### config.mk
export PLATFORM = ihp-sg13g2
export DESIGN_NAME = vjtag_dr_engine
export DESIGN_NICKNAME = d
export VERILOG_FILES = /design/src/rtl/vjtag_dr_engine.sv
export SDC_FILE = /design/constraint.sdc
export NUM_CORES = 1
export LEC_CHECK = 0
export ABC_CLOCK_PERIOD_IN_PS = 1300
export BUFFER_PORTS_ARGS = -buffer_cell sg13g2_buf_1
export CORE_MARGIN = 30
export CORE_UTILIZATION = 45
export CTS_CLUSTER_DIAMETER = 50
export DETAILED_ROUTE_END_ITERATION = 10
export GPL_ROUTABILITY_DRIVEN = 0
export PLACE_DENSITY_LB_ADDON = 0.1
export SKIP_CTS_REPAIR_TIMING = 1
export SLEW_MARGIN = 20
export SYNTH_ARGS = -nofsm -noshare
export SYNTH_HDL_FRONTEND = slang
export SYNTH_SLANG_ARGS = --single-unit
### constraint.sdc
create_clock -name tck -period 1.3 [get_ports tck]
set_clock_uncertainty 0.1 [all_clocks]
set_input_delay 0.26 -clock tck [delete_from_list [all_inputs] [get_ports tck]]
set_output_delay 0.26 -clock tck [all_outputs]
set_load 0.005 [all_outputs]
### src/rtl/vjtag_dr_engine.sv
// Virtual JTAG data-register engine.
// Decodes the virtual IR into BYPASS / ADDR / WRITE / READ, shifts DRs
// LSB-first in the TCK domain and drives a single-port memory bus whose
// address auto-increments so a host can burst words without re-addressing.
//
// Memory bus strobe semantics: mem_we and mem_re are single-cycle strobes
// and are never high together. mem_we qualifies mem_addr/mem_wdata in the
// cycle it is high. mem_re qualifies mem_addr in the cycle it is high, and
// the memory returns mem_rdata in the following cycle. There is no
// back-pressure: the memory must accept every strobe.
module vjtag_dr_engine #(
  parameter int IR_WIDTH   = 2,
  parameter int DATA_WIDTH = 8,
  parameter int ADDR_WIDTH = 16
) (
  input  logic                  tck,
  input  logic                  rst,
  input  logic                  tdi,
  output logic                  tdo,
  input  logic [IR_WIDTH-1:0]   ir_in,
  output logic [IR_WIDTH-1:0]   ir_out,
  input  logic                  virtual_state_cdr,
  input  logic                  virtual_state_sdr,
  input  logic                  virtual_state_udr,
  input  logic                  virtual_state_uir,
  output logic [ADDR_WIDTH-1:0] mem_addr,
  output logic [DATA_WIDTH-1:0] mem_wdata,
  output logic                  mem_we,
  output logic                  mem_re,
  input  logic [DATA_WIDTH-1:0] mem_rdata,
  output logic                  wrap_err
);

  localparam int SR_W = (ADDR_WIDTH > DATA_WIDTH) ? ADDR_WIDTH : DATA_WIDTH;

  typedef enum logic [1:0] {
    OP_BYPASS = 2'd0,
    OP_ADDR   = 2'd1,
    OP_WRITE  = 2'd2,
    OP_READ   = 2'd3
  } op_e;

  op_e op;

  logic [SR_W-1:0]       sr_q, sr_d;
  logic                  byp_q, byp_d;
  logic [DATA_WIDTH-1:0] rd_hold_q, rd_hold_d;
  logic [ADDR_WIDTH-1:0] mem_addr_q, mem_addr_d;
  logic [DATA_WIDTH-1:0] mem_wdata_q, mem_wdata_d;
  logic                  mem_we_q, mem_we_d;
  logic                  mem_re_q, mem_re_d;
  logic                  wrap_err_q, wrap_err_d;
  logic [IR_WIDTH-1:0]   ir_out_q, ir_out_d;
  logic                  inc_pend_q, inc_pend_d;  // post-write address bump
  logic                  rd_pend_q, rd_pend_d;    // read data arrives this cycle

  // Instruction decode; any set bit above [1:0] falls back to BYPASS.
  always_comb begin
    op = OP_BYPASS;
    if ((ir_in >> 2) == '0) op = op_e'(ir_in[1:0]);
  end

  // Next-state logic: background address/readback work, then TAP strobes
  // with priority UIR > UDR > CDR > SDR.
  always_comb begin
    sr_d        = sr_q;
    byp_d       = byp_q;
    rd_hold_d   = rd_hold_q;
    mem_addr_d  = mem_addr_q;
    mem_wdata_d = mem_wdata_q;
    mem_we_d    = 1'b0;
    mem_re_d    = 1'b0;
    wrap_err_d  = wrap_err_q;
    inc_pend_d  = 1'b0;
    rd_pend_d   = mem_re_q;

    if (rd_pend_q) rd_hold_d = mem_rdata;

    if (inc_pend_q) begin
      if (&mem_addr_q) wrap_err_d = 1'b1;
      mem_addr_d = mem_addr_q + ADDR_WIDTH'(1);
    end

    if (virtual_state_uir) begin
      // Entering READ primes rd_hold with the word at the current address.
      if (op == OP_READ) mem_re_d = 1'b1;
    end else if (virtual_state_udr) begin
      case (op)
        OP_ADDR: begin
          mem_addr_d = sr_q[ADDR_WIDTH-1:0];
          wrap_err_d = 1'b0;
        end
        OP_WRITE: begin
          mem_wdata_d = sr_q[DATA_WIDTH-1:0];
          mem_we_d    = 1'b1;
          inc_pend_d  = 1'b1;
        end
        default: ;
      endcase
    end else if (virtual_state_cdr) begin
      case (op)
        OP_BYPASS: byp_d = 1'b0;
        OP_ADDR: begin
          sr_d                 = '0;
          sr_d[ADDR_WIDTH-1:0] = mem_addr_q;
        end
        OP_WRITE: sr_d = '0;
        OP_READ: begin
          // Hand out the prefetched word and fetch the next one.
          sr_d                 = '0;
          sr_d[DATA_WIDTH-1:0] = rd_hold_q;
          if (&mem_addr_q) wrap_err_d = 1'b1;
          mem_addr_d           = mem_addr_q + ADDR_WIDTH'(1);
          mem_re_d             = 1'b1;
        end
        default: ;
      endcase
    end else if (virtual_state_sdr) begin
      case (op)
        OP_BYPASS: byp_d = tdi;
        OP_ADDR:   sr_d[ADDR_WIDTH-1:0] = {tdi, sr_q[ADDR_WIDTH-1:1]};
        default:   sr_d[DATA_WIDTH-1:0] = {tdi, sr_q[DATA_WIDTH-1:1]};
      endcase
    end

    ir_out_d = {{(IR_WIDTH-1){1'b0}}, wrap_err_d};
  end

  // State registers with synchronous reset.
  always_ff @(posedge tck) begin
    if (rst) begin
      sr_q        <= '0;
      byp_q       <= 1'b0;
      rd_hold_q   <= '0;
      mem_addr_q  <= '0;
      mem_wdata_q <= '0;
      mem_we_q    <= 1'b0;
      mem_re_q    <= 1'b0;
      wrap_err_q  <= 1'b0;
      ir_out_q    <= '0;
      inc_pend_q  <= 1'b0;
      rd_pend_q   <= 1'b0;
    end else begin
      sr_q        <= sr_d;
      byp_q       <= byp_d;
      rd_hold_q   <= rd_hold_d;
      mem_addr_q  <= mem_addr_d;
      mem_wdata_q <= mem_wdata_d;
      mem_we_q    <= mem_we_d;
      mem_re_q    <= mem_re_d;
      wrap_err_q  <= wrap_err_d;
      ir_out_q    <= ir_out_d;
      inc_pend_q  <= inc_pend_d;
      rd_pend_q   <= rd_pend_d;
    end
  end

  assign tdo       = (op == OP_BYPASS) ? byp_q : sr_q[0];
  assign ir_out    = ir_out_q;
  assign mem_addr  = mem_addr_q;
  assign mem_wdata = mem_wdata_q;
  assign mem_we    = mem_we_q;
  assign mem_re    = mem_re_q;
  assign wrap_err  = wrap_err_q;

endmodule

==> run_results.csv, run 1 <==
group,metric,value,unit
critical_path,r2r_end,"mem_addr[13]",
power,power_density,422,nW/um2
critical_path,slowest_stage,"dfrbpq_2",
status,status,"finished, final reports clean",
sta,tightest_slew,0.221,ns
die,rows,30,
die,die_w,175,um
job,maxCapViolations,0,
final_layout,antenna_cells,0,
critical_path,critical_path_required,1.30,ns
worst_hold_path,min_from,"mem_rdata[6]",
place,place_ws,-0.0646,ns
critical_path,path_class,"flip-flop to flip-flop",
final_layout,area_delta_synth_final,25.7,%
clocking,cts-root-buf,"buf_4",
die,die_area,30800,um2
sta,final_max_slew_viol_count,0,
sta,rsz0062_at_grt,"true",
die,die_y,175,um
clocking,cts_sinks,53,
detailed_routing,num_vias,3407,
yosys,syn_avg_cell_area,14.8,um2
sta,finalSetupViolations,0,
detailed_routing,avgViaCountPerCell,5.74,
clocking,clkLatencyLatePin,0.24,ns
clocking,numCtsBuffers,9,
sta,period_share,0.946,
die,initial_core_util,0.461,
critical_path,worstSetupStartpointType,"flip-flop",
sta,post-route-min-period,1.23,ns
yosys,ys_ff_latch,53,
clocking,h-tree-depth,3,
yosys,synthCells,404,
final_layout,fin_util,0.579,
detailed_routing,drtAntennaViolNets,0,
global_route,grt.overflow.total,0,
global_route,grt_max_degree,9,
yosys,netlist.area_leader.share,0.433,
critical_path,arrival,1.23,ns
global_route,grt_pass1_vias,3507,
power,ir_worst_vdd,6820,uV
worst_hold_path,hold-path-cell-count,3,
yosys,synth.largest_area_cell,"dfrbpq_1",
worst_hold_path,hold_path_end,"rd_hold_q[6]",
global_route,antenna_found_initial,0,
final_layout,drive_gt1_frac,0.111,
global_route,grt_util_all_layers,0.0627,
critical_path,max_stage_delay,0.21,ns
detailed_routing,dr.pass1.iters,4,
yosys,ys.flop_type,"dfrbpq_1",
power,leakage,363,nW
final_layout,nFillCells,759,
place,port_buffers,45,
sta,drv_fanout,0,
detailed_routing,post-route-drc-count,0,
critical_path,reg2reg_slack,0.07,ns
detailed_routing,drt_iter0_drc,243,
die,core_area,13000,um2
worst_hold_path,min_path_type,"input port to flip-flop",
detailed_routing,routedWlPerCell,24.1,um
clocking,clockBufferDepth,2,
detailed_routing,routed_wirelength,14300,um
sta,fmax,813,MHz
yosys,yosysSeqAreaShare,0.433,
critical_path,crit_chain,"nand4_1 -> buf_2 -> nor4_2 -> a21oi_2 -> o21ai_1 -> nand4_1",
yosys,netlist_top_cells_area,"dfrbpq_1 43%, a21oi_1 7.9%, nand2_1 5.2%",
critical_path,crit_top_cell,"nand4_1",
yosys,syn_area,5990,um2
yosys,synth_cell_types,36,
final_layout,final_cell_mix,"122 x buf_1, 53 x tiehi, 51 x a21oi_1",
die,io_pins,47,
critical_path,r2r-start,"mem_addr[12]",
sta,final-hold-violation-count,0,
die,num_tap_cells,0,
global_route,grt_first_pass_wirelength,22200,um
clocking,path_clk_slew,0.06,ns
critical_path,worstRegToRegCells,6,
critical_path,endpoint_kind,"flip-flop",
yosys,yosys_warnings,1,
final_layout,final_common_cell,"buf_1",
final_layout,final_nets,610,
sta,slew_headroom,0.912,
place,hpwl,11700,um
critical_path,cp_max_fo,3,
clocking,tritoncts,"done",
sta,fin_ws,0.0707,ns
## logic make-up (layout without fill, tap and decap cells)
logic type	count (synthesis)	after routing	synth area share
AO/OA/AOI/OAI	108	108	0.183
flip-flops	53	53	0.433
other	2	54	0.00242
AND/OR/NAND/NOR	187	187	0.285
buffers and inverters	40	178	0.0605
XOR/XNOR	12	12	0.0291
multiplexers	2	2	0.00605
## worst max-delay path: cells and delay by family (launching register included)
| family | cells | cell delay [ns] |
|---|---|---|
| buffers and inverters | 1 | 0.12 |
| AND/OR/NAND/NOR | 3 | 0.45 |
| AO/OA/AOI/OAI | 2 | 0.22 |
| flip-flops | 1 | 0.21 |
## cell type report
class,instances,area (um2),area share
Inverter,13,70.8,0.00939
Clock inverter,3,16.3,0.00217
Multi-Input combinational cell,309,3070,0.408
Sequential cell,53,2610,0.346
Tie cell,54,392,0.0520
Timing Repair Buffer,153,1240,0.165
Clock buffer,9,131,0.0173
## Yosys cell counts, types with 10 or more instances
master,count
and2_1,13
a22oi_1,10
nor3_1,16
a221oi_1,13
nand3_1,15
nand2b_1,21
nor4_1,11
nand2_1,43
a21oi_1,52
nand4_1,11
inv_1,13
dfrbpq_1,53
o21ai_1,25
buf_1,15
nor2_1,28
## routing by layer
layer	routed length [um]	GRT usage	vias to the layer above
Metal2	7010	0.147	1536
Metal3	6950	0.108	76
Metal5	0	0	-
Metal4	382	0.000144	0
Metal1	-	-	1795
## where the power goes
group,switching (W),internal [W]
Sequential,0.0000201,0.00224
Clock,0.000380,0.000263
Combinational,0.000168,0.000108
Total,0.000567,0.00261
## per-stage QoR
step	total power (W)	hold slack, ns	area, um2	std cells	TNS [ns]
floorplan	0.00246	0.165	6370	456	0
global placement	0.00256	0.163	7270	577	-0.399
detailed placement	0.00256	0.166	7270	577	-0.784
CTS	0.00319	0.0728	7420	589	-0.0679
global route	0.00329	0.0615	7540	594	-0.0102
finish	0.00318	0.0885	7540	594	0
## worst max-delay path by stage
| stage | startpoint | to | slack (ns) | cells past startpoint |
|---|---|---|---|---|
| floorplan | mem_addr[6] | mem_addr[14] | 0.04 | 6 |
| global placement | mem_addr[5] | mem_addr[14] | -0.06 | 6 |
| detailed placement | virtual_state_uir | mem_addr[12] | -0.06 | 7 |
| CTS | mem_addr[5] | mem_addr[14] | -0.05 | 6 |
| global route | inc_pend_q | mem_addr[11] | -0.007 | 6 |
| finish | mem_addr[12] | mem_addr[13] | 0.07 | 6 |
## registers in the layout, summed over array words and instances, names as in the netlist
name,cells
mem_addr,16
mem_wdata,8
inc_pend_q,1
byp_q,1
sr_q,16
rd_hold_q,8
mem_re,1
ir_out,1
rd_pend_q,1
(Power assumes the default switching activity.)
==> run 2: changes to the inputs <==
--- a/config.mk
+++ b/config.mk
@@ -5,6 +5,7 @@
 export SDC_FILE = /design/constraint.sdc
 export NUM_CORES = 1
 export LEC_CHECK = 0
+export ABC_AREA = 1
 export ABC_CLOCK_PERIOD_IN_PS = 1300
 export BUFFER_PORTS_ARGS = -buffer_cell sg13g2_buf_1
 export CORE_MARGIN = 30
==> run 2 against run 1 <==
The flow now finishes with violations (setup timing). Global-route usage down 0.23 points. Die area decreased by 5.9%. Worst setup slack worse by 0.40 ns. Register-to-register slack got worse by 0.40 ns. Clock-buffer cell count unchanged. Via count down 7.8%. Sequential power about the same. Utilization is 0.086 points lower. Sequential share of layout area up 2.8 points. Critical path depth rose by 7.
==> run_results.csv, run 2 <==
group,metric,value,unit
yosys,yosysSeqAreaShare,0.476,
yosys,synthCells,387,
global_route,grt.overflow.total,0,
die,io_pins,47,
detailed_routing,metal2_length,7270,um
yosys,synth.largest_area_cell,"dfrbpq_1",
detailed_routing,num_vias,3142,
clocking,h-tree-depth,3,
sta,final-hold-violation-count,0,
yosys,synth_most_common_cell,"inv_1",
detailed_routing,dr.pass1.iters,4,
power,p_int,0.00259,W
place,post_dp_cell_area,6760,um2
detailed_routing,wl_metal3,5150,um
detailed_routing,post-route-drc-count,0,
global_route,grt_util_all_layers,0.0604,
sta,period_share,1.25,
sta,post-route-min-period,1.63,ns
sta,tightest_slew,0.222,ns
sta,drv_fanout,0,
place,hpwl,10300,um
critical_path,endpoint_kind,"flip-flop",
yosys,syn_avg_cell_area,14.1,um2
sta,slew_headroom,0.911,
sta,finalSetupViolations,8,
die,rows,29,
die,die_area,28900,um2
critical_path,cp_max_fo,3,
final_layout,finalInstanceArea,6940,um2
sta,final_max_slew_viol_count,0,
die,initial_core_util,0.455,
final_layout,multi_input_area,2410,um2
power,p_sw_frac,0.176,
die,die_w,170,um
final_layout,final_common_cell,"buf_1",
sta,rsz0062_at_grt,"true",
critical_path,worstSetupStartpointType,"flip-flop",
global_route,grt_max_degree,9,
power,finalPower,0.00315,W
power,p_clk_frac,0.206,
power,ir_worst_vdd,4790,uV
global_route,grt_pass1_vias,3074,
clocking,path_clk_slew,0.06,ns
yosys,syn_area,5460,um2
die,die_y,170,um
power,p_comb_frac,0.072,
place,place_ws,-0.297,ns
sta,fmax,613,MHz
job,maxCapViolations,0,
clocking,numCtsBuffers,9,
detailed_routing,routedWlPerCell,22.7,um
power,leakage,333,nW
final_layout,antenna_cells,0,
power,power_frac_seq,0.722,
detailed_routing,routed_wirelength,12800,um
clocking,tritoncts,"done",
worst_hold_path,min_from,"mem_rdata[7]",
global_route,grt_first_pass_wirelength,19800,um
die,num_tap_cells,0,
critical_path,critical_path_required,1.32,ns
critical_path,cp-startpoint,"mem_addr[0]",
die,core_area,12000,um2
place,port_buffers,45,
global_route,antenna_found_initial,0,
final_layout,nFillCells,715,
clocking,clockBufferDepth,2,
power,power.switching,0.000554,W
yosys,yosys_warnings,1,
detailed_routing,metal4_length,383,um
final_layout,layout.area.seq,2600,um2
status,status,"complete, but fails checks",
sta,hold_slack,0.0784,ns
yosys,netlist_top_cells_area,"dfrbpq_1 48%, a21oi_1 9.8%, o21ai_1 9.6%",
clocking,clkLatencyLatePin,0.24,ns
final_layout,final_cell_mix,"121 x buf_1, 62 x inv_1, 59 x a21oi_1",
yosys,ys_ff_latch,53,
yosys,ys.flop_type,"dfrbpq_1",
yosys,synth_cell_types,24,
detailed_routing,drt_iter0_drc,187,
detailed_routing,drtAntennaViolNets,0,
detailed_routing,avgViaCountPerCell,5.55,
power,power_density,454,nW/um2
yosys,netlist.area_leader.share,0.476,
critical_path,path_class,"flip-flop to flip-flop",
final_layout,final_nets,582,
status,violations,"setup timing",
critical_path,arrival,1.65,ns
clocking,cts-root-buf,"buf_4",
worst_hold_path,min_path_type,"input port to flip-flop",
final_layout,drive_gt1_frac,0.0707,
sta,fin_ws,-0.330,ns
critical_path,r2r-start,"mem_addr[0]",
final_layout,area_delta_synth_final,27.1,%
yosys,synthTopCellsByCount,"60 x inv_1, 59 x a21oi_1, 58 x o21ai_1, 53 x dfrbpq_1, 32 x nor2_1",
clocking,cts_sinks,53,
==> run 2: changes by cell type after synthesis, sizes merged, moves of 9 or more <==
cell    before  now
o21ai       25   58
nor4        13    0
a22oi       10   19
nand2       45   31
inv         13   60
nand4       11    2
nor3        18    6
a21oi       53   62
buf         27   18
and2        13    0
nand2b      21    0
==> run 2: path summary, 6_finish.rpt <==
kind | end | slack [ns] | cells after the start
max | mem_addr[13] | -0.33 | 13
min | rd_hold_q[7] | 0.08 | 3
max reg2reg | mem_addr[13] | -0.33 | 13
min reg2reg | rd_pend_q | 0.20 | 1
==> run 2: critical path, stage by stage (launching register included) <==
cell and delay, ns:
dfrbpq_2 0.20, nand2_2 0.06, nor3_2 0.10, nand4_1 0.17, nor3_2 0.12, nand4_1 0.19, inv_1 0.08, buf_2 0.09
nand2_2 0.05, xnor2_1 0.11, inv_1 0.05, a21oi_2 0.06, o21ai_1 0.09, a21oi_1 0.07
==> run 2: layout make-up <==
class,count,area share
Clock buffer,9,0.0188
Timing Repair Buffer,133,0.153
Tie cell,54,0.0565
Inverter,60,0.0473
Sequential cell,53,0.375
Multi-Input combinational cell,254,0.347
Clock inverter,3,0.00235
==> run 2: kinds of logic (layout without fill, tap and decap cells) <==
| family | count (synthesis) | in the layout | synth area share |
|---|---|---|---|
| AOI/OAI and AO/OA | 147 | 147 | 0.261 |
| DFF | 53 | 53 | 0.476 |
| buffers and inverters | 78 | 205 | 0.0841 |
| muxes | 2 | 2 | 0.00665 |
| and+or+nand+nor | 98 | 98 | 0.151 |
| xor gates and xnor gates | 7 | 7 | 0.0186 |
| other | 2 | 54 | 0.00266 |
==> run 2: power by group through the flow <==
stage | clock network, W | registers [W] | logic [W]
2_1_floorplan | 0 | 0.00230 | 0.000127
3_3_place_gp | 0 | 0.00231 | 0.000219
3_5_place_dp | 0 | 0.00231 | 0.000222
4_1_cts | 0.000661 | 0.00227 | 0.000223
5_1_grt | 0.000724 | 0.00227 | 0.000255
6_report | 0.000648 | 0.00227 | 0.000226
==> run 2: through the flow <==
| stage | utilization | setup TNS [ns] | instances |
|---|---|---|---|
| after floorplan | - | -2.45 | 439 |
| after global placement | 0.564 | -2.53 | 552 |
| after detailed placement | 0.564 | -3.10 | 552 |
| after CTS | 0.576 | -2.06 | 564 |
| after global routing | 0.578 | -3.11 | 566 |
| final | 0.578 | -2.10 | 566 |
==> run 2: per-layer routing <==
layer | vias up | GRT usage | part of all wire
Metal5 | - | 0 | 0.0020
Metal1 | 1658 | - | -
Metal4 | 2 | 0 | 0.030
Metal3 | 78 | 0.0893 | 0.40
Metal2 | 1404 | 0.160 | 0.57
==> run 3: changes to the inputs <==
--- a/config.mk
+++ b/config.mk
@@ -15,6 +15,7 @@
 export GPL_ROUTABILITY_DRIVEN = 0
 export PLACE_DENSITY_LB_ADDON = 0.1
 export SKIP_CTS_REPAIR_TIMING = 1
+export SKIP_LAST_GASP = 1
 export SLEW_MARGIN = 20
 export SYNTH_ARGS = -nofsm -noshare
 export SYNTH_HDL_FRONTEND = slang
==> run 3 against run 2 <==
The flow still finishes with violations (setup timing). Clock power fell by 0.9%. Register-to-register slack barely moved. First-iteration DRC count fell by 5.9%. Critical path type unchanged. Largest cell class unchanged. Highest routed layer unchanged.
==> run_results.csv, run 3 (synthesis results as in run 2) <==
group,metric,value,unit
die,rows,29,
die,die_w,170,um
detailed_routing,num_vias,3105,
sta,setup_tns,-2.06,ns
detailed_routing,routed_wirelength,12700,um
sta,final_max_slew_viol_count,0,
clocking,cts_sinks,53,
place,post_dp_cell_area,6760,um2
sta,drv_fanout,0,
final_layout,final_cell_mix,"121 x buf_1, 62 x inv_1, 59 x a21oi_1",
power,leakage,334,nW
die,die_area,28900,um2
status,violations,"setup timing",
worst_hold_path,min_path_type,"input port to flip-flop",
critical_path,cp_max_fo,3,
sta,period_share,1.25,
critical_path,worstSetupStartpointType,"flip-flop",
final_layout,antenna_cells,0,
power,power_density,453,nW/um2
final_layout,final_nets,582,
critical_path,slowest_stage,"dfrbpq_2",
detailed_routing,post-route-drc-count,0,
power,ir_worst_vdd,4800,uV
clocking,cts-root-buf,"buf_4",
clocking,clkLatencyLatePin,0.23,ns
clocking,numCtsBuffers,9,
die,die_y,170,um
sta,tightest_slew,0.223,ns
final_layout,nFillCells,716,
final_layout,drive_gt1_frac,0.0671,
final_layout,area_delta_synth_final,27.0,%
final_layout,final_common_cell,"buf_1",
critical_path,critPathTopFamily,"simple AND/OR/NAND/NOR gates",
clocking,path_clk_slew,0.06,ns
die,initial_core_util,0.455,
sta,fin_ws,-0.322,ns
global_route,grt_util_all_layers,0.0604,
job,maxCapViolations,0,
sta,slew_headroom,0.911,
critical_path,path_class,"flip-flop to flip-flop",
global_route,grt_max_degree,9,
status,status,"complete, but fails checks",
critical_path,max_stage_delay,0.20,ns
detailed_routing,drtAntennaViolNets,0,
detailed_routing,routedWlPerCell,22.5,um
global_route,grt_pass1_vias,3074,
critical_path,critical_path_required,1.32,ns
sta,fmax,616,MHz
global_route,antenna_found_initial,0,
sta,final-hold-violation-count,0,
sta,finalSetupViolations,8,
sta,post-route-min-period,1.62,ns
clocking,clockBufferDepth,2,
critical_path,arrival,1.64,ns
detailed_routing,drt_iter0_drc,176,
die,core_area,12000,um2
detailed_routing,dr.pass1.iters,4,
critical_path,worst-path-buf-inv,3,
detailed_routing,avgViaCountPerCell,5.49,
final_layout,finalInstanceArea,6930,um2
clocking,tritoncts,"done",
global_route,grt.overflow.total,0,
place,port_buffers,45,
critical_path,endpoint_kind,"flip-flop",
die,num_tap_cells,0,
global_route,grt_first_pass_wirelength,19800,um
clocking,h-tree-depth,3,
die,io_pins,47,
place,hpwl,10300,um
critical_path,crit_chain,"nand2_2 -> nor3_2 -> nand4_1 -> nor3_2 -> nand4_1 -> inv_1 -> buf_2 -> nand2_2 -> xnor2_1 -> inv_1 -> a21oi_2 -> o21ai_1 -> a21oi_1",
sta,rsz0062_at_grt,"true",
run 3: cell types whose count changed in the layout (fill, tap and decap cells not counted):
cell,change
nor2_2,-1
nor2_1,+1
nand2_1,+1
nand2_2,-1
run 3: cell type report:
| type | count | area, um2 | area share |
|---|---|---|---|
| tie | 54 | 392 | 0.0565 |
| clock buffer | 9 | 131 | 0.0188 |
| timing repair buffer | 133 | 1070 | 0.154 |
| multi-input combinational | 254 | 2400 | 0.346 |
| sequential | 53 | 2600 | 0.375 |
| inverter | 60 | 328 | 0.0474 |
| clock inverter | 3 | 16.3 | 0.00236 |
run 3: per-stage QoR:
stage | instances | total power, W | utilization | hold WS, ns | setup slack (ns)
floorplan | 439 | 0.00243 | - | 0.165 | -0.359
global placement | 552 | 0.00253 | 0.564 | 0.185 | -0.239
detailed placement | 552 | 0.00253 | 0.564 | 0.190 | -0.297
CTS | 564 | 0.00316 | 0.576 | 0.0691 | -0.315
global route | 566 | 0.00325 | 0.578 | 0.0532 | -0.462
finish | 566 | 0.00314 | 0.578 | 0.0819 | -0.322
run 3: power by group:
group / switching [W] / internal (W)
Combinational: 0.000144 / 0.0000815
Sequential: 0.0000253 / 0.00225
Clock: 0.000378 / 0.000263
Total: 0.000547 / 0.00259
run 3: path summary, 6_finish.rpt:
path | end | slack (ns) | from | depth (start not counted)
min | rd_hold_q[7] | 0.08 | mem_rdata[7] | 3
max reg2reg | mem_addr[13] | -0.32 | mem_addr[0] | 13
max | mem_addr[13] | -0.32 | mem_addr[0] | 13
min reg2reg | rd_pend_q | 0.20 | mem_re | 1
run 3: worst min-delay path, cell delays in order:
cell and delay, ns:
buf_1 0.05, inv_1 0.03, a21oi_1 0.05
run 3: routing by layer:
metal,global-route usage,up-vias,part of all wire,routed length (um)
Metal5,0,-,0.0018,23
Metal4,0,3,0.042,538
Metal3,0.0893,82,0.40,5130
Metal2,0.160,1359,0.55,7050
Metal1,-,1661,-,-
